$ cat src/rtl/cpu_pkg.sv
// Shared constants and receiver state encoding for the CPU front end.
// EMPTY_BYTE is what an unloaded program location reads as: a HLT instruction.
package cpu_pkg;

  localparam int DEPTH  = 32;
  localparam int ADDR_W = 5;

  localparam logic [2:0] HLT_OPCODE = 3'b000;
  localparam logic [7:0] EMPTY_BYTE = {5'b00000, HLT_OPCODE};

  typedef enum logic [2:0] {
    RX_IDLE  = 3'd0,
    RX_START = 3'd1,
    RX_DATA  = 3'd2,
    RX_STOP  = 3'd3,
    RX_BREAK = 3'd4
  } rx_state_e;

endpackage

$ cat src/rtl/uart_rx_core.sv
// 8N1 UART receiver: RX synchronizer, frame FSM, bit timer and shift register.
// byte_valid/frame_err pulse on the cycle whose clock edge samples the stop bit.
module uart_rx_core
  import cpu_pkg::*;
#(
  parameter int CLKS_PER_BIT = 868
) (
  input  logic       clk,
  input  logic       rst,
  input  logic       rx,
  input  logic       abort,
  output logic       byte_valid,
  output logic [7:0] byte_data,
  output logic       frame_err,
  output logic       busy
);

  localparam int CNT_W = $clog2(CLKS_PER_BIT);
  localparam logic [CNT_W-1:0] BIT_LAST  = CNT_W'(CLKS_PER_BIT - 1);
  localparam logic [CNT_W-1:0] HALF_LAST = CNT_W'(CLKS_PER_BIT / 2 - 1);

  rx_state_e        state_q;
  logic [CNT_W-1:0] cnt_q;
  logic [2:0]       bit_idx_q;
  logic [7:0]       shift_q;
  logic             rx_meta_q;
  logic             rx_s_q;
  logic             stop_tick;

  // Handshake: byte_valid and frame_err are single-cycle strobes with no
  // back-pressure; the consumer must act on the same edge that ends them.
  assign stop_tick  = !abort && (state_q == RX_STOP) && (cnt_q == BIT_LAST);
  assign byte_valid = stop_tick && rx_s_q;
  assign frame_err  = stop_tick && !rx_s_q;
  assign byte_data  = shift_q;
  assign busy       = (state_q != RX_IDLE);

  always_ff @(posedge clk or posedge rst) begin
    if (rst) begin
      rx_meta_q <= 1'b1;
      rx_s_q    <= 1'b1;
      state_q   <= RX_IDLE;
      cnt_q     <= '0;
      bit_idx_q <= '0;
      shift_q   <= '0;
    end else begin
      rx_meta_q <= rx;
      rx_s_q    <= rx_meta_q;
      if (abort) begin
        state_q <= RX_IDLE;
        cnt_q   <= '0;
      end else begin
        case (state_q)
          RX_IDLE: begin
            if (!rx_s_q) begin
              state_q <= RX_START;
              cnt_q   <= '0;
            end
          end
          RX_START: begin
            if (cnt_q == HALF_LAST) begin
              cnt_q     <= '0;
              bit_idx_q <= '0;
              // A start bit that is gone by mid-bit was line noise.
              state_q   <= rx_s_q ? RX_IDLE : RX_DATA;
            end else begin
              cnt_q <= cnt_q + 1'b1;
            end
          end
          RX_DATA: begin
            if (cnt_q == BIT_LAST) begin
              cnt_q              <= '0;
              shift_q[bit_idx_q] <= rx_s_q;
              if (bit_idx_q == 3'd7) state_q <= RX_STOP;
              else                   bit_idx_q <= bit_idx_q + 1'b1;
            end else begin
              cnt_q <= cnt_q + 1'b1;
            end
          end
          RX_STOP: begin
            if (cnt_q == BIT_LAST) begin
              cnt_q   <= '0;
              state_q <= rx_s_q ? RX_IDLE : RX_BREAK;
            end else begin
              cnt_q <= cnt_q + 1'b1;
            end
          end
          RX_BREAK: begin
            // A held-low line must go high before another frame can start.
            if (rx_s_q) state_q <= RX_IDLE;
          end
          default: state_q <= RX_IDLE;
        endcase
      end
    end
  end

endmodule

$ cat src/rtl/uart_program_loader.sv
// Program loader: UART bytes received while Load is high fill a 32-entry buffer
// that the CPU fetch reads combinationally at PC.
module uart_program_loader
  import cpu_pkg::*;
#(
  parameter int CLKS_PER_BIT = 868
) (
  input  logic              Clk,
  input  logic              Reset,
  input  logic              Load,
  input  logic              RX,
  input  logic [ADDR_W-1:0] PC,
  output logic [7:0]        Data_out,
  output logic              FE,
  output logic [5:0]        Byte_count,
  output logic              Full,
  output logic              Busy
);

  logic [7:0]        mem_q [DEPTH];
  logic [7:0]        mem_d [DEPTH];
  logic [ADDR_W-1:0] wr_ptr_q, wr_ptr_d;
  logic [5:0]        count_q, count_d;
  logic              fe_q, fe_d;
  logic              full_q, full_d;
  logic              load_q;
  logic              load_rise;
  logic              rx_en;
  logic              byte_valid;
  logic [7:0]        byte_data;
  logic              frame_err;

  assign load_rise = Load & ~load_q;
  assign rx_en     = Load & load_q;

  uart_rx_core #(
    .CLKS_PER_BIT(CLKS_PER_BIT)
  ) u_rx (
    .clk       (Clk),
    .rst       (Reset),
    .rx        (RX),
    .abort     (~rx_en),
    .byte_valid(byte_valid),
    .byte_data (byte_data),
    .frame_err (frame_err),
    .busy      (Busy)
  );

  always_comb begin
    mem_d    = mem_q;
    wr_ptr_d = wr_ptr_q;
    count_d  = count_q;
    fe_d     = fe_q;
    full_d   = full_q;
    if (load_rise) begin
      for (int i = 0; i < DEPTH; i++) mem_d[i] = EMPTY_BYTE;
      wr_ptr_d = '0;
      count_d  = '0;
      fe_d     = 1'b0;
      full_d   = 1'b0;
    end else begin
      if (byte_valid && !full_q) begin
        mem_d[wr_ptr_q] = byte_data;
        count_d         = count_q + 6'd1;
        full_d          = (count_q == 6'(DEPTH - 1));
        // The pointer parks on the last entry; Full blocks further writes.
        if (wr_ptr_q != ADDR_W'(DEPTH - 1)) wr_ptr_d = wr_ptr_q + 1'b1;
      end
      if (frame_err) fe_d = 1'b1;
    end
  end

  always_ff @(posedge Clk or posedge Reset) begin
    if (Reset) begin
      for (int i = 0; i < DEPTH; i++) mem_q[i] <= EMPTY_BYTE;
      wr_ptr_q <= '0;
      count_q  <= '0;
      fe_q     <= 1'b0;
      full_q   <= 1'b0;
      load_q   <= 1'b0;
    end else begin
      mem_q    <= mem_d;
      wr_ptr_q <= wr_ptr_d;
      count_q  <= count_d;
      fe_q     <= fe_d;
      full_q   <= full_d;
      load_q   <= Load;
    end
  end

  assign Data_out   = mem_q[PC];
  assign FE         = fe_q;
  assign Byte_count = count_q;
  assign Full       = full_q;

endmodule
$ cat config.mk
export PLATFORM = asap7
export DESIGN_NAME = uart_program_loader
export DESIGN_NICKNAME = d
export VERILOG_FILES = /design/src/rtl/cpu_pkg.sv /design/src/rtl/uart_rx_core.sv /design/src/rtl/uart_program_loader.sv
export SDC_FILE = /design/constraint.sdc
export NUM_CORES = 1
export LEC_CHECK = 0
export BUFFER_PORTS_ARGS = -buffer_cell BUFx3_ASAP7_75t_R
export CELL_PAD_IN_SITES_DETAIL_PLACEMENT = 1
export CELL_PAD_IN_SITES_GLOBAL_PLACEMENT = 2
export CORE_MARGIN = 2.5
export CORE_UTILIZATION = 44
export CORNER = TC
export DETAILED_ROUTE_END_ITERATION = 6
export PLACE_DENSITY = 0.91
export SLEW_MARGIN = 0
export SYNTH_ARGS = -nofsm -noshare
export SYNTH_HDL_FRONTEND = slang
export SYNTH_HIERARCHICAL = 1
export SYNTH_MINIMUM_KEEP_SIZE = 0
export SYNTH_SLANG_ARGS = --single-unit
$ cat constraint.sdc
# times in ps, capacitances in fF
create_clock -name Clk -period 1124 [get_ports Clk]
set_input_delay 112.4 -clock Clk [delete_from_list [all_inputs] [get_ports Clk]]
set_output_delay 112.4 -clock Clk [all_outputs]
set_load 10 [all_outputs]
$ cat asap7_excerpts/config.mk
# Some lines of asap7/config.mk
# The design's config.mk overrides what is set with ?=.
export DONT_USE_CELLS          = *x1p*_ASAP7* *xp*_ASAP7*
export DONT_USE_CELLS          += SDF* ICG*
export MIN_ROUTING_LAYER       ?= M2
export MIN_CLK_ROUTING_LAYER   ?= M4
export MAX_ROUTING_LAYER       ?= M7
$ cat asap7_excerpts/tech.lef
# Some lines of asap7/lef/asap7_tech_1x_201209.lef
LAYER M2
  TYPE ROUTING ;
  DIRECTION HORIZONTAL ;
  WIDTH 0.018 ;
  PITCH 0.045 0.036 ;
END M2
LAYER M3
  TYPE ROUTING ;
  DIRECTION VERTICAL ;
  PITCH 0.036 ;
  WIDTH 0.018 ;
END M3
LAYER M4
  TYPE ROUTING ;
  DIRECTION HORIZONTAL ;
  PITCH 0.048 ;
  WIDTH 0.024 ;
END M4
LAYER M5
  TYPE ROUTING ;
  DIRECTION VERTICAL ;
  PITCH 0.048 ;
  WIDTH 0.024 ;
END M5
LAYER M6
  TYPE ROUTING ;
  DIRECTION HORIZONTAL ;
  PITCH 0.064 ;
  WIDTH 0.032 ;
END M6
LAYER M7
  TYPE ROUTING ;
  DIRECTION VERTICAL ;
  PITCH 0.064 ;
  WIDTH 0.032 ;
  TYPE ROUTING ;
  DIRECTION VERTICAL ;
END M7
# Some lines of asap7/lef/asap7sc7p5t_28_R_1x_220121a.lef
SITE asap7sc7p5t
  CLASS CORE ;
  SIZE 0.054 BY 0.270 ;
END asap7sc7p5t
$ cat asap7_excerpts/setRC.tcl
# Some lines of asap7/setRC.tcl
# Resistance in kohm and capacitance in fF, per um of wire. Final timing uses extracted values instead.
set_layer_rc -layer M2 -resistance 4.62311E-02 -capacitance 1.84542E-01
set_layer_rc -layer M3 -resistance 3.63251E-02 -capacitance 1.53955E-01
set_layer_rc -layer M4 -resistance 2.03083E-02 -capacitance 1.89434E-01
set_layer_rc -layer M5 -resistance 1.93005E-02 -capacitance 1.71593E-01
set_layer_rc -layer M6 -resistance 1.18619E-02 -capacitance 1.76146E-01
set_layer_rc -layer M7 -resistance 1.25311E-02 -capacitance 1.47030E-01
set_wire_rc -signal -resistance 3.23151E-02 -capacitance 1.73323E-01
set_wire_rc -clock -resistance 5.13971E-02 -capacitance 1.44549E-01
$ cat asap7_excerpts/cells.lib
/* Excerpt of the cell library that the flow read, with its values unchanged. It holds, for a
   selection of cell families, the type with the most instances after synthesis (run 1). Some cells
   of the worst setup path after synthesis (run 1) are included. Delay tables are given for some
   arcs of that path. Where several tables fit an arc's edges, the slowest sets its delay; tables
   that set no delay on this path are left out. The other tables are samples, cut to their first
   index points. Units and nominal conditions, the same in each file, are given once. Everything
   else is left out. */
/* asap7/lib/NLDM/asap7sc7p5t_INVBUF_RVT_TT_nldm_220122.lib.gz */
library (asap7sc7p5t_INVBUF_RVT_TT_nldm_211120) {
  delay_model : table_lookup;
  capacitive_load_unit (1,ff);
  leakage_power_unit : "1pW";
  time_unit : "1ps";
  voltage_unit : "1V";
  nom_temperature : 25;
  nom_voltage : 0.7;
  operating_conditions (PVT_0P7V_25C) {
    process : 1;
    temperature : 25;
    voltage : 0.7;
  }
  lu_table_template (delay_template_7x7_x1) {
    variable_1 : input_net_transition;
    variable_2 : total_output_net_capacitance;
  }
  cell (INVx1_ASAP7_75t_R) {
    area : 0.04374;
    pin (Y) {
      direction : output;
      function : "!A";
      timing () {
        related_pin : "A";
        timing_sense : negative_unate;
        timing_type : combinational;
        cell_rise (delay_template_7x7_x1) {
          index_1 ("5, 10, 20, 40, 80, 160, 320");
          index_2 ("0.72, 1.44, 2.88, 5.76, 11.52, 23.04, 46.08");
          values ( \
            "6.90715, 9.84125, 15.5755, 26.9756, 49.6911, 95.0852, 185.841", \
            "8.69936, 11.6159, 17.3129, 28.738, 51.4415, 96.774, 187.526", \
            "11.5932, 15.2686, 21.1646, 32.4575, 55.0418, 100.506, 191.151", \
            "15.6899, 20.6986, 28.2361, 39.9619, 62.513, 107.798, 198.791", \
            "21.0838, 28.1233, 38.7407, 54.3196, 77.9532, 123.03, 213.516", \
            "28.5652, 38.3047, 53.061, 74.7708, 106.1, 154.007, 243.749", \
            "38.8422, 52.0426, 72.259, 102.852, 146.785, 210.057, 305.864" \
          );
        }
      }
    }
    pin (A) {
      direction : input;
      capacitance : 0.619928;
      rise_capacitance : 0.619928;
      fall_capacitance : 0.619647;
    }
  }
}
/* asap7/lib/NLDM/asap7sc7p5t_OA_RVT_TT_nldm_211120.lib.gz */
library (asap7sc7p5t_OA_RVT_TT_nldm_211120) {
  lu_table_template (delay_template_7x7_x1) {
    variable_1 : input_net_transition;
    variable_2 : total_output_net_capacitance;
  }
  cell (OA211x2_ASAP7_75t_R) {
    area : 0.11664;
    leakage_power () {
      value : 158.446;
    }
    pin (Y) {
      direction : output;
      function : "(A1 * B * C) + (A2 * B * C)";
      timing () {
        related_pin : "B";
        timing_sense : positive_unate;
        timing_type : combinational;
        when : "(A1 * !A2 * C)";
        cell_rise (delay_template_7x7_x1) {
          index_1 ("5, 10, 20, 40, 80, 160, 320");
          index_2 ("1.44, 2.88, 5.76, 11.52, 23.04, 46.08, 92.16");
          values ( \
            "26.8818, 31.0281, 37.9467, 50.1632, 73.3095, 118.95, 209.947", \
            "28.1596, 32.3016, 39.224, 51.4423, 74.5994, 120.24, 211.237", \
            "30.5514, 34.6914, 41.607, 53.8302, 76.9886, 122.632, 213.629", \
            "35.2752, 39.3389, 46.2939, 58.5393, 81.6918, 127.335, 218.341", \
            "41.9264, 46.1961, 53.2508, 65.6439, 88.9359, 134.556, 225.561", \
            "51.2386, 55.7007, 62.8966, 75.3575, 98.6888, 144.629, 235.633", \
            "61.6495, 66.6284, 74.2375, 86.9493, 110.284, 155.894, 247.075" \
          );
        }
      }
    }
    pin (A1) {
      direction : input;
      capacitance : 0.488092;
      rise_capacitance : 0.483123;
      fall_capacitance : 0.488092;
    }
    pin (A2) {
      direction : input;
      capacitance : 0.516908;
      rise_capacitance : 0.516651;
      fall_capacitance : 0.516908;
    }
    pin (B) {
      direction : input;
      capacitance : 0.393812;
      rise_capacitance : 0.393812;
      fall_capacitance : 0.387549;
    }
    pin (C) {
      direction : input;
      capacitance : 0.404454;
      rise_capacitance : 0.404454;
      fall_capacitance : 0.395856;
    }
  }
}
/* asap7/lib/NLDM/asap7sc7p5t_SEQ_RVT_TT_nldm_220123.lib */
library (asap7sc7p5t_SEQ_RVT_TT_nldm_220123) {
  power_lut_template (passive_power_template_7x1) {
    variable_1 : input_transition_time;
  }
  cell (DFFASRHQNx1_ASAP7_75t_R) {
    area : 0.37908;
    leakage_power () {
      value : 288.555;
    }
    pin (QN) {
      direction : output;
      function : "IQN";
    }
    pin (CLK) {
      direction : input;
      capacitance : 0.462899;
      rise_capacitance : 0.462899;
      fall_capacitance : 0.461096;
      internal_power () {
        when : "(!D * !RESETN * !SETN * !QN)";
        rise_power (passive_power_template_7x1) {
          index_1 ("5, 10");
          values ( \
            "0.267014, 0.264108" \
          );
        }
      }
    }
    pin (D) {
      direction : input;
      capacitance : 0.561679;
      rise_capacitance : 0.561679;
      fall_capacitance : 0.558755;
    }
    pin (RESETN) {
      direction : input;
      capacitance : 0.73979;
      rise_capacitance : 0.73979;
      fall_capacitance : 0.737324;
    }
    pin (SETN) {
      direction : input;
      capacitance : 1.07945;
      rise_capacitance : 1.07724;
      fall_capacitance : 1.07945;
    }
    ff (IQN,IQNN) {
      clear : "!SETN";
      clocked_on : "CLK";
      next_state : "!D";
      preset : "!RESETN";
    }
  }
}
/* asap7/lib/NLDM/asap7sc7p5t_SIMPLE_RVT_TT_nldm_211120.lib.gz */
library (asap7sc7p5t_SIMPLE_RVT_TT_nldm_211120) {
  lu_table_template (delay_template_7x7_x1) {
    variable_1 : input_net_transition;
    variable_2 : total_output_net_capacitance;
  }
  cell (NAND2x1_ASAP7_75t_R) {
    area : 0.08748;
    leakage_power () {
      value : 91.2355;
    }
    pin (Y) {
      direction : output;
      function : "(!A) + (!B)";
    }
    pin (A) {
      direction : input;
      capacitance : 0.990183;
      rise_capacitance : 0.990183;
      fall_capacitance : 0.953971;
    }
    pin (B) {
      direction : input;
      capacitance : 0.990331;
      rise_capacitance : 0.988843;
      fall_capacitance : 0.990331;
    }
  }
  cell (OR4x1_ASAP7_75t_R) {
    area : 0.10206;
    pin (Y) {
      direction : output;
      function : "(A) + (B) + (C) + (D)";
      timing () {
        related_pin : "C";
        timing_sense : positive_unate;
        timing_type : combinational;
        cell_fall (delay_template_7x7_x1) {
          index_1 ("5, 10, 20, 40, 80, 160, 320");
          index_2 ("0.72, 1.44, 2.88, 5.76, 11.52, 23.04, 46.08");
          values ( \
            "35.9731, 40.037, 46.6531, 57.6871, 77.3839, 115.103, 189.812", \
            "37.0221, 41.0928, 47.6996, 58.7343, 78.4318, 116.153, 190.878", \
            "39.0437, 43.1296, 49.7185, 60.7637, 80.4681, 118.192, 192.902", \
            "42.902, 46.9748, 53.553, 64.5761, 84.3151, 121.999, 196.723", \
            "48.9047, 53.1594, 59.9944, 71.2785, 91.1183, 128.847, 203.599", \
            "57.799, 62.252, 69.3914, 80.9664, 101.113, 139.253, 214.079", \
            "72.4638, 77.395, 85.0351, 97.0847, 117.632, 155.857, 231.049" \
          );
        }
      }
    }
    pin (A) {
      direction : input;
      capacitance : 0.596175;
      rise_capacitance : 0.596175;
      fall_capacitance : 0.592498;
    }
    pin (B) {
      direction : input;
      capacitance : 0.551855;
      rise_capacitance : 0.541074;
      fall_capacitance : 0.551855;
    }
    pin (C) {
      direction : input;
      capacitance : 0.547777;
      rise_capacitance : 0.537029;
      fall_capacitance : 0.547777;
    }
    pin (D) {
      direction : input;
      capacitance : 0.567232;
      rise_capacitance : 0.554792;
      fall_capacitance : 0.567232;
    }
  }
}
# The excerpt's cells in the synthesized netlist (run 1)
[synth_cell_usage] cell="OA211x2" count=390 total_area_um2=45.490
[synth_cell_usage] cell="NAND2x1" count=339 total_area_um2=29.656
[synth_cell_usage] cell="DFFASRHQNx1" count=296 total_area_um2=112.208
[synth_cell_usage] cell="INVx1" count=171 total_area_um2=7.480
[synth_cell_usage] cell="OR4x1" count=25 total_area_um2=2.552
[synth_cell_usage] cell="other types (29)" count=440 total_area_um2=41.028
[synth_cell_usage] cell="all cells" count=1661 total_area_um2=238.412

# Worst setup path after synthesis (run 1), arc by arc
# OpenSTA, ideal clock, no wires.
[synth_launch] path_type="input to register" input_arrival_ps=112.4
[synth_path_arcs] cell="NAND2x1" pins="B to Y" edges="fall to rise" input_transition_ps=0.0 load_cap_fF=1.75 cell_delay_ps=11.0
[synth_path_arcs] cell="INVx2" pins="A to Y" edges="rise to fall" input_transition_ps=22.9 load_cap_fF=5.72 cell_delay_ps=18.9
[synth_path_arcs] cell="AND3x1" pins="C to Y" edges="fall to fall" input_transition_ps=23.2 load_cap_fF=2.04 cell_delay_ps=26.1
[synth_path_arcs] cell="OA31x2" pins="B1 to Y" edges="fall to fall" input_transition_ps=17.1 load_cap_fF=2.87 cell_delay_ps=34.9
[synth_path_arcs] cell="OR4x1" pins="C to Y" edges="fall to fall" input_transition_ps=18.3 load_cap_fF=0.62 cell_delay_ps=38.1
[synth_path_arcs] cell="INVx1" pins="A to Y" edges="fall to rise" input_transition_ps=13.8 load_cap_fF=4.70 cell_delay_ps=26.0
[synth_path_arcs] cell="NAND2x2" pins="B to Y" edges="rise to fall" input_transition_ps=43.7 load_cap_fF=6.64 cell_delay_ps=25.5
[synth_path_arcs] cell="OR3x1" pins="C to Y" edges="fall to fall" input_transition_ps=31.3 load_cap_fF=2.51 cell_delay_ps=41.3
[synth_path_arcs] cell="OR2x2" pins="A to Y" edges="fall to fall" input_transition_ps=24.5 load_cap_fF=0.63 cell_delay_ps=26.4
[synth_path_arcs] cell="BUFx3" pins="A to Y" edges="fall to fall" input_transition_ps=9.0 load_cap_fF=6.57 cell_delay_ps=24.9
[synth_path_arcs] cell="BUFx3" pins="A to Y" edges="fall to fall" input_transition_ps=19.2 load_cap_fF=6.12 cell_delay_ps=28.1
[synth_path_arcs] cell="NAND2x1" pins="B to Y" edges="fall to rise" input_transition_ps=18.3 load_cap_fF=0.39 cell_delay_ps=11.2
[synth_path_arcs] cell="OA211x2" pins="B to Y" edges="rise to rise" input_transition_ps=16.2 load_cap_fF=0.56 cell_delay_ps=27.1
[synth_path_end] arrival_ps=452.1 required_time_ps=1104.3 path_slack_ps=652.3

==> results.yml, run 1 <==
setup_path:
  worstReg2RegStart: "u_rx/cnt_q[0]"
  timing.setup.critical_path_class: "primary input to output port"
  cp_max_fo: 100
  end_kind: "output port"
  crit_start: "PC[1]"
  worst-r2r-cell-count: 9
  crit_path_largest_cell_delay_ps: 75
  startpoint_type: "primary input"
  ff2ff_setup_slack_ps: 563
  r2r_end: "mem_q[199]"
  critical_path_arrival_ps: 591
  cp_data_required_time_ps: 1012
  worst_path_max_delay_cell: "OA211x2_ASAP7_75t_R"
  worstPathCellList: "BUFx6f -> BUFx10 -> BUFx24 -> OA211x2 -> OR4x1 -> AO221x1 -> BUFx3"
clocking:
  number_of_buffers_inserted_by_post_cts_setup_repair: 0
  ctsLongestPathBuffers: 3
  clock_pin_slew_on_the_worst_setup_and_hold_paths_ps: 16
  cts_tree: "built"
  clock_tree.root_cell: "BUFx8_ASAP7_75t_R"
  post_cts_resized: 0
  clock_tree.htree_level_count: 1
  clock_latency_ps: 89
  holdBufCountCts: 0
  cts_num_sinks: 296
  cts_buffers: 18
layout:
  drive_above_1_share_pct: 28.2
  final.fill_count: 3352
  design.final.nets: 1867
  area_growth_syn_to_layout_pct: 6.98
  num_antenna_cells: 0
floorplan:
  core.rowCount: 85
  boundary_pins: 26
  initial_utilization_pct: 44.7
  floorplan.core_area_um2: 533
  dieHeight_um: 28.3
  die_x_um: 28.3
  die_area_um2: 800
worst_hold_path:
  hold_path_depth: 1
  hold_path_class: "primary input to flip-flop"
  worstHoldStart: "RX"
  timing.hold.worst_endpoint: "u_rx/rx_meta_q"
routing:
  detail_route.wl_per_cell_um: 2.86
  drcViolationCount: 0
  first_pass_iters: 5
  wirelength_um: 5840
  drt_first_iter_violations: 527
  vias: 17133
  antenna_left: 0
  viasPerCell: 8.40
global_routing:
  grt_start_max_net_pins: 266
  number_of_global_route_vias_before_repair: 15058
  gr-usage-all-layers_pct: 8.49
  grt.overflow.total: 0
  first_pass_grt_wire_length_um: 8800
pwr:
  power.combinational.fraction_pct: 12.7
  power.clock.fraction_pct: 50.9
  seq_power_share_pct: 36.4
  power-per-cell-area_mw_per_mm2: 1880
  switching_share_pct: 33.3
  cellLeakagePower_nw: 191
  p_switching_w: 0.000159
  internal_power_w: 0.000319
  power.ir.vdd_worst_mv: 1.12
sta:
  final-max-slew-violation-count: 0
  max-slew-margin-rel_pct: 26.7
  fin_ws_ps: 420
  fmaxAchievable_mhz: 1420
  tns_ps: 0
  final.setup_skew_ps: 9.15
  timing.final.crit_share_pct: 62.6
  worst_slew_pin_slew_ps: 235
  final.min_clock_period_ps: 704
  finalSetupViolCount: 0
  grt_setup_unrepaired: "no"
  final_hold_viol_count: 0
synthesis:
  synth_comb_area_leader: "compound AO/OA/AOI/OAI gates"
  synth_sequential_area_ratio_pct: 47.1
  synth_simple_gate_area_share_pct: 18.9
  synthesis.instances: 1661
  synth_fa_ha_area_share_pct: 0
  synth_top_flop_cell: "DFFASRHQNx1_ASAP7_75t_R"
  ys.warnings.count: 33
  xor_and_xnor_area_share_after_synthesis_pct: 0.336
  synth-async-reset-ratio_pct: 100
  ys_ff_latch: 296
  synth_compound_area_share_pct: 24.7
  syn_area_um2: 238
  postSynthAreaPerCell_um2: 0.144
  synth.lib_cells_used.distinct: 34
place:
  port-buffer-count: 25
  gpl.final_weighted_congestion: 0.553
  pre_cts_slack_ps: 523
  detailedPlacementHpwl_um: 3590
run:
  max-cap-violations: 0
outcome:
  run_status: "finished, final reports clean"
-- metrics by stage --
| stage | instance area (um2) | instances | total power, W | hold slack [ps] | util [%] |
|---|---|---|---|---|---|
| 6_report | 255 | 2040 | 0.000479 | 23.1 | 47.9 |
| 5_1_grt | 255 | 2040 | 0.000491 | 16.8 | 47.9 |
| 4_1_cts | 254 | 2037 | 0.000479 | 17.3 | 47.6 |
| 3_5_place_dp | 246 | 2005 | 0.000238 | 49.9 | 46.2 |
| 3_3_place_gp | 246 | 2005 | 0.000237 | 48.3 | 46.2 |
| 2_1_floorplan | 251 | 1955 | 0.000231 | 46.6 | - |
-- synthesized netlist by cell type, types with 2 or more instances --
| master | count | area, um2 |
|---|---|---|
| BUFx3_ASAP7_75t_R | 53 | 4.64 |
| AO221x1_ASAP7_75t_R | 10 | 1.46 |
| OA211x2_ASAP7_75t_R | 390 | 45.5 |
| INVx1_ASAP7_75t_R | 171 | 7.48 |
| AO21x1_ASAP7_75t_R | 89 | 7.79 |
| AND2x2_ASAP7_75t_R | 14 | 1.22 |
| XOR2x2_ASAP7_75t_R | 2 | 0.321 |
| AND3x1_ASAP7_75t_R | 22 | 1.92 |
| NOR2x1_ASAP7_75t_R | 6 | 0.525 |
| BUFx2_ASAP7_75t_R | 98 | 7.14 |
| OR2x2_ASAP7_75t_R | 17 | 1.49 |
| NAND2x2_ASAP7_75t_R | 3 | 0.437 |
| AO33x2_ASAP7_75t_R | 8 | 1.17 |
| NOR3x1_ASAP7_75t_R | 2 | 0.321 |
| BUFx6f_ASAP7_75t_R | 2 | 0.292 |
| AOI21x1_ASAP7_75t_R | 6 | 0.700 |
| OAI21x1_ASAP7_75t_R | 10 | 1.17 |
| OR5x1_ASAP7_75t_R | 3 | 0.350 |
| XNOR2x2_ASAP7_75t_R | 3 | 0.481 |
| OR4x1_ASAP7_75t_R | 25 | 2.55 |
| NAND2x1_ASAP7_75t_R | 339 | 29.7 |
| TIEHIx1_ASAP7_75t_R | 2 | 0.0875 |
| AND4x1_ASAP7_75t_R | 11 | 1.12 |
| OR4x2_ASAP7_75t_R | 2 | 0.233 |
| BUFx12f_ASAP7_75t_R | 6 | 1.57 |
| OA21x2_ASAP7_75t_R | 9 | 0.919 |
| DFFASRHQNx1_ASAP7_75t_R | 296 | 112 |
| OR3x1_ASAP7_75t_R | 56 | 4.90 |
-- area by class of cell --
cell class                 instances  area (um2)  share of cell area [%]
tap                              170        4.96                    1.94
tie                              296        12.9                    5.08
inverter                         173        7.65                    3.00
timing repair buffer              42        5.13                    2.01
multi-input combinational       1031         105                    41.1
clock inverter                     5       0.394                   0.154
clock buffer                      27        6.90                    2.70
sequential                       296         112                    44.0
-- logic make-up (layout without fill, tap and decap cells) --
kind of cell	count (synthesis)	after routing
AOI/OAI and AO/OA	523	523
and+or+nand+nor	503	503
buffers and inverters	332	247
DFF	296	296
xor gates and xnor gates	5	5
other	2	296
-- power by group through the flow --
stage | Clock, W | Combinational [W] | Sequential [W]
6_report | 0.000244 | 0.0000609 | 0.000175
5_1_grt | 0.000253 | 0.0000637 | 0.000175
4_1_cts | 0.000245 | 0.0000588 | 0.000175
3_5_place_dp | 0 | 0.0000586 | 0.000179
3_3_place_gp | 0 | 0.0000584 | 0.000179
2_1_floorplan | 0 | 0.0000538 | 0.000177
-- worst max path at each step --
stage	endpoint	slack (ps)
after floorplan	Byte_count[0]	266
after global placement	Data_out[5]	531
after detailed placement	Data_out[3]	523
after CTS	Data_out[3]	523
after global routing	Data_out[4]	431
final	Data_out[4]	420
-- per-layer routing --
layer / wire length (um) / track usage [%] / vias up / share of wire (%)
M6: 0 / 0 / 0 / 0
M4: 587 / 1.33 / 59 / 10
M5: 102 / 1.05 / 0 / 1.7
M1: - / - / 5886 / -
M3: 2970 / 17.8 / 1088 / 51
M2: 2190 / 20.8 / 10100 / 37
M7: 0 / 0 / - / 0
-- critical path, delay by kind of cell --
kind | cells | cell delay [ps]
buffers and inverters | 4 | 196
AOI/OAI and AO/OA | 2 | 114
and+or+nand+nor | 1 | 42
-- state kept, by name, indices dropped and copies added, names as in the netlist --
name,cells
Byte_count,6
wr_ptr_q,5
u_rx/bit_idx_q,3
u_rx/rx_s_q,1
u_rx/byte_data,8
u_rx/rx_meta_q,1
load_q,1
u_rx/state_q,3
mem_q,256
u_rx/cnt_q,10
FE,1
Full,1
-- layout by cell type, fill, tap and decap left out, drive strengths merged --
| cell type | netlist | routed |
|---|---|---|
| AND2 | 14 | 14 |
| AND3 | 22 | 22 |
| AND4 | 11 | 11 |
| AND5 | 1 | 1 |
| AO21 | 89 | 89 |
| AO221 | 10 | 10 |
| AO33 | 8 | 8 |
| AOI21 | 6 | 6 |
| BUF | 159 | 69 |
| DFFASRHQN | 296 | 296 |
| INV | 173 | 178 |
| NAND2 | 342 | 342 |
| NOR2 | 6 | 6 |
| NOR3 | 2 | 2 |
| OA21 | 9 | 9 |
| OA211 | 390 | 390 |
| OA31 | 1 | 1 |
| OAI21 | 10 | 10 |
| OR2 | 18 | 18 |
| OR3 | 56 | 56 |
| OR4 | 27 | 27 |
| OR5 | 4 | 4 |
| TIEHI | 2 | 296 |
| XNOR2 | 3 | 3 |
| XOR2 | 2 | 2 |
(Power assumes the default switching activity.)
==> run 2: changes to the inputs <==
Settings changed: CORE_UTILIZATION 44 to 40, PLACE_DENSITY 0.91 to 0.87.
Clock period 1124 ps to 630 ps, I/O delays scaled along.
==> run 2 against run 1 <==
  * Design area grew 0.11%
  * Die area increased by 8.2%
  * Total power increased by 75%
==> results.yml, run 2 (synthesis gave the netlist of run 1 again) <==
layout:
  most_used_cells_in_the_layout_excluding_fill_and_tap_cells: "OA211x2_ASAP7_75t_R (390), NAND2x1_ASAP7_75t_R (339), DFFASRHQNx1_ASAP7_75t_R (296), TIEHIx1_ASAP7_75t_R (296), INVx1_ASAP7_75t_R (170)"
  area_growth_syn_to_layout_pct: 7.09
  design.final.nets: 1877
  largest_register_ffs: 256
  register_with_the_most_flip_flops: "mem_q"
  final.fill_count: 3576
  drive_above_1_share_pct: 28.6
  num_antenna_cells: 0
  most_frequent_standard_cell_in_the_layout_excluding_fill_and_tap_cells: "OA211x2_ASAP7_75t_R"
  final_core_utilization_pct: 43.6
floorplan:
  floorplan.core_area_um2: 585
  die_x_um: 29.4
  boundary_pins: 26
  initial_utilization_pct: 40.7
  die_area_um2: 865
  dieHeight_um: 29.4
  core.rowCount: 89
setup_path:
  worst_path_max_delay_cell: "DFFASRHQNx1_ASAP7_75t_R"
  ff2ff_setup_slack_ps: 97
  end_kind: "flip-flop"
  cp_common_cell: "OR4x1_ASAP7_75t_R"
  timing.setup.critical_path_class: "flip-flop to flip-flop"
  worstPathCellList: "OR2x6 -> OR4x1 -> OA31x2 -> OR4x1 -> INVx1 -> AND4x1 -> BUFx3 -> NAND2x1 -> OA211x2"
  crit_start: "u_rx/cnt_q[0]"
  critical_path_arrival_ps: 612
  worstReg2RegStart: "u_rx/cnt_q[0]"
  timing.critical_path.buf_inv: 2
  startpoint_type: "flip-flop"
  worst_path_dominant_cell_family: "simple AND/OR/NAND/NOR gates"
  cp_data_required_time_ps: 708
  cp_max_fo: 45
  crit_path_largest_cell_delay_ps: 79
place:
  port-buffer-count: 25
  detailedPlacementHpwl_um: 3430
  pre_cts_slack_ps: 107
  gpl.final_weighted_congestion: 0.558
sta:
  max-slew-margin-rel_pct: 20.8
  tns_ps: 0
  finalHoldWorstSlack_ps: 8.24
  fmaxAchievable_mhz: 1870
  grt_setup_unrepaired: "no"
  fin_ws_ps: 96.6
  finalSetupViolCount: 0
  final-max-slew-violation-count: 0
  timing.final.crit_share_pct: 84.7
  worst_slew_pin_slew_ps: 253
  final_hold_viol_count: 0
  final.min_clock_period_ps: 533
  final.setup_skew_ps: 11.7
clocking:
  clock_tree.root_cell: "BUFx8_ASAP7_75t_R"
  cts_tree: "built"
  clock_latency_ps: 93
  clock_tree.htree_level_count: 1
  cts_buffers: 18
  clock_pin_slew_on_the_worst_setup_and_hold_paths_ps: 16
  ctsLongestPathBuffers: 3
  cts_num_sinks: 296
  post_cts_resized: 0
routing:
  wirelength_um: 5700
  detail_route.wl_per_cell_um: 2.77
  drt_first_iter_violations: 551
  first_pass_iters: 4
  viasPerCell: 8.28
  antenna_left: 0
  drcViolationCount: 0
  vias: 17040
global_routing:
  gr-usage-all-layers_pct: 7.63
  grt_start_max_net_pins: 127
  first_pass_grt_wire_length_um: 8600
  grt.overflow.total: 0
  number_of_global_route_vias_before_repair: 14741
pwr:
  cellLeakagePower_nw: 190
  power-per-cell-area_mw_per_mm2: 3280
  power.ir.vdd_worst_mv: 1.68
outcome:
  run_status: "finished, final reports clean"
run:
  max-cap-violations: 0
worst_hold_path:
  hold_path_class: "primary input to flip-flop"
  worstHoldStart: "Load"
## run 2: cell types whose count changed in the layout (fill, tap and decap cells not counted), sizes merged
cell and delta:
INV -1, BUF +8, CKINVDC +2
## run 2: report_power, final
part | total, W | internal, W | switching, W
Combinational | 0.000107 | 0.0000318 | 0.0000752
Clock | 0.000419 | 0.000212 | 0.000206
Sequential | 0.000311 | 0.000306 | 0.00000576
## run 2: metal layers
metal,routed length [um],global-route usage (%),up-vias
M3,2810,15.4,980
M6,0,0,0
M4,490,1.06,62
M7,0,0,-
M5,106,1.00,0
M1,-,-,5905
M2,2290,19.5,10093
## run 2: final timing paths
check | endpoint | depth (start not counted)
setup / recovery | mem_q[222] | 9
hold / removal | load_q | 3
setup reg to reg | mem_q[222] | 9
hold reg to reg | u_rx/rx_s_q | 1
max in group asynchronous | mem_q[212] | 5
min in group asynchronous | mem_q[168] | 4
## run 2: area by class of cell
class	count	area, um2	area share (%)
Clock buffer	25	6.25	2.45
Clock inverter	6	1.06	0.417
Inverter	173	7.71	3.02
Multi-Input combinational cell	1031	105	41.1
Sequential cell	296	112	43.9
Tap cell	178	5.19	2.03
Tie cell	296	12.9	5.07
Timing Repair Buffer	52	5.09	1.99
## run 2: worst register-to-register path, stage delays in order, from the launching register on
cell                     delay [ps]
DFFASRHQNx1_ASAP7_75t_R          79
OR2x6_ASAP7_75t_R                40
OR4x1_ASAP7_75t_R                64
OA31x2_ASAP7_75t_R               39
OR4x1_ASAP7_75t_R                43
INVx1_ASAP7_75t_R                33
AND4x1_ASAP7_75t_R               38
BUFx3_ASAP7_75t_R                65
NAND2x1_ASAP7_75t_R              71
OA211x2_ASAP7_75t_R              48
## run 2: timing repair
| item | 4_1_cts | 5_1_grt |
|---|---|---|
| hold buffers | 6 | 1 |
| setup buffers | 0 | 0 |
| endpoints found under the setup margin | 0 | 0 |
| endpoints found under the hold margin | 41 | 9 |
## run 2: stage by stage
stage | power [W] | cell area (um2) | cells
after floorplan | 0.000411 | 251 | 1955
after global placement | 0.000424 | 247 | 2019
after detailed placement | 0.000425 | 247 | 2019
after CTS | 0.000841 | 255 | 2056
after global routing | 0.000863 | 255 | 2057
final | 0.000837 | 255 | 2057
==> run 3: changes to the inputs <==
Settings changed: CORE_UTILIZATION 40 to 44, PLACE_DENSITY 0.87 to 0.91.
Clock period 630 ps to 520 ps, I/O delays scaled along.
==> run 3 against run 2 <==
  * The run now ends with slew limit unresolved
  * Final cell count is 0.92% higher
  * Clock power rose by 19%
  * Total power is 21% higher
  * Non-clock buffer count increased by 27
  * Global-route usage up 0.65 points
  * Combinational power increased by 30%
  * Fmax up 8.9%
  * Worst setup slack got worse by 67 ps
  * Critical endpoint is now mem_q[120]
  * Largest cell class unchanged
==> results.yml, run 3 (synthesis gave the netlist of run 1 again) <==
global_routing:
  grt.overflow.total: 0
  gr-max-usage-layer: "M2"
  global_route_m2_usage_pct: 20.4
  gr-usage-all-layers_pct: 8.28
  use_m4_pct: 1.43
  number_of_global_route_vias_before_repair: 15071
  first_pass_grt_wire_length_um: 8660
  grt_start_max_net_pins: 130
  globalRoutem3Util_pct: 17.4
place:
  port-buffer-count: 25
  detailedPlacementHpwl_um: 3560
  gpl.final_weighted_congestion: 0.557
  place_area_um2: 250
  dp.cells: 2037
floorplan:
  floorplan.core_area_um2: 533
  die_x_um: 28.3
  die_area_um2: 800
  dieHeight_um: 28.3
  boundary_pins: 26
  initial_utilization_pct: 44.7
  core.rowCount: 85
routing:
  wl_m4_um: 568
  antenna_left: 0
  m3WireLength_um: 2900
  detail_route.wl_per_cell_um: 2.74
  drt_first_iter_violations: 551
  viasPerCell: 8.22
  first_pass_iters: 4
  wire_length_on_m2_um: 2160
  drcViolationCount: 0
  vias: 17064
  wirelength_um: 5700
setup_path:
  startpoint_type: "flip-flop"
  crit_start: "load_q"
  end_kind: "flip-flop"
  r2r_end: "mem_q[120]"
  critical_path_arrival_ps: 555
  worstReg2RegStart: "load_q"
  crit_path_end: "mem_q[120]"
  ff2ff_setup_slack_ps: 30
  cp_max_fo: 45
  cp_data_required_time_ps: 585
  worst-r2r-cell-count: 11
  timing.setup.critical_path_class: "flip-flop to flip-flop"
pwr:
  power-per-cell-area_mw_per_mm2: 3930
  cellLeakagePower_nw: 194
  p_switching_w: 0.000342
  internal_power_w: 0.000668
  power.combinational.fraction_pct: 13.7
  power.clock.fraction_pct: 49.5
  switching_share_pct: 33.9
  seq_power_share_pct: 36.8
  power.ir.vdd_worst_mv: 2.75
sta:
  final_hold_viol_count: 0
  final-max-slew-violation-count: 47
  worst_slew_pin_slew_ps: 361
  final.setup_skew_ps: 9.53
  final.min_clock_period_ps: 490
  grt_setup_unrepaired: "no"
  finalSetupViolCount: 0
  tns_ps: 0
  max-slew-margin-rel_pct: -12.9
  fmaxAchievable_mhz: 2040
  timing.final.crit_share_pct: 94.2
clocking:
  holdBufCountCts: 7
  clock_pin_slew_on_the_worst_setup_and_hold_paths_ps: 17
  post_cts_resized: 0
  clock_tree.root_cell: "BUFx8_ASAP7_75t_R"
  ctsLongestPathBuffers: 3
  cts_buffers: 18
  clock_tree.htree_level_count: 1
  clock_latency_ps: 90
  number_of_buffers_inserted_by_post_cts_setup_repair: 0
  cts_num_sinks: 296
  cts_tree: "built"
layout:
  design.final.nets: 1904
  register_with_the_most_flip_flops: "mem_q"
  drive_above_1_share_pct: 29.6
  fin_area_um2: 257
  area_growth_syn_to_layout_pct: 7.89
  most_used_cells_in_the_layout_excluding_fill_and_tap_cells: "OA211x2_ASAP7_75t_R (390), NAND2x1_ASAP7_75t_R (339), DFFASRHQNx1_ASAP7_75t_R (296), TIEHIx1_ASAP7_75t_R (296), INVx1_ASAP7_75t_R (170)"
  num_antenna_cells: 0
  most_frequent_standard_cell_in_the_layout_excluding_fill_and_tap_cells: "OA211x2_ASAP7_75t_R"
  layout.cells.non_filler: 2076
  largest_register_ffs: 256
  final.fill_count: 3416
outcome:
  violated_checks: "slew limit"
  run_status: "finished, violations left"
run:
  max-cap-violations: 0
worst_hold_path:
  hold_path_class: "primary input to asynchronous set/reset pin"
-- run 3: cell types whose count changed in the layout (fill, tap and decap cells not counted), sizes merged --
cell     delta
BUF        +28
CKINVDC     -1
-- run 3: worst min path at each step --
stage                       end  slack [ps]  depth (start not counted)
floorplan                load_q          42                          0
global placement    u_rx/rx_s_q          47                          1
detailed placement  u_rx/rx_s_q          50                          1
CTS                  mem_q[190]        0.02                          3
global route         mem_q[174]           7                          4
finish               mem_q[174]           4                          4
-- run 3: power by group through the flow --
stage	Clock (W)	Sequential [W]	Combinational, W
after global routing	0.000522	0.000372	0.000145
after floorplan	0	0.000382	0.000116
after detailed placement	0	0.000382	0.000136
after CTS	0.000502	0.000373	0.000137
after global placement	0	0.000382	0.000135
final	0.000500	0.000372	0.000139
-- run 3: area by class of cell --
cell class              count  area [um2]  area share [%]
clock buffers              26        6.37            2.48
clock inverters             5       0.612           0.238
inverters                 173        7.71            3.00
multi-input cells        1031         105            40.8
flip-flops and latches    296         112            43.6
well taps                 170        4.96            1.93
tie cells                 296        12.9            5.03
repair buffers             79        7.55            2.94
-- run 3: layer usage --
layer	vias to the layer above	part of all wire [%]
M7	-	0
M6	0	0
M5	0	1.3
M4	54	10
M3	1039	51
M2	10012	38
M1	5959	-
-- run 3: worst max-delay path: stages, from the launching register on --
cell and delay [ps]:
DFFASRHQNx1_ASAP7_75t_R 67, INVx1_ASAP7_75t_R 16, NAND2x1_ASAP7_75t_R 15, INVx2_ASAP7_75t_R 22, AND3x1_ASAP7_75t_R 36, OA31x2_ASAP7_75t_R 38
OR4x1_ASAP7_75t_R 23, INVx1_ASAP7_75t_R 25, AND4x1_ASAP7_75t_R 31, BUFx6f_ASAP7_75t_R 23, NAND2x1_ASAP7_75t_R 79, OA211x2_ASAP7_75t_R 42
-- run 3: stage by stage --
| step | setup slack, ps | hold WS (ps) | util, % | power (W) |
|---|---|---|---|---|
| finish | 30.1 | 4.24 | 48.3 | 0.00101 |
| global route | 22.4 | 7.40 | 48.3 | 0.00104 |
| CTS | 35.8 | 0.0206 | 48.3 | 0.00101 |
| detailed placement | 45.5 | 49.6 | 46.8 | 0.000518 |
| global placement | 52.1 | 46.8 | 46.8 | 0.000517 |
| floorplan | 49.2 | 41.6 | - | 0.000498 |
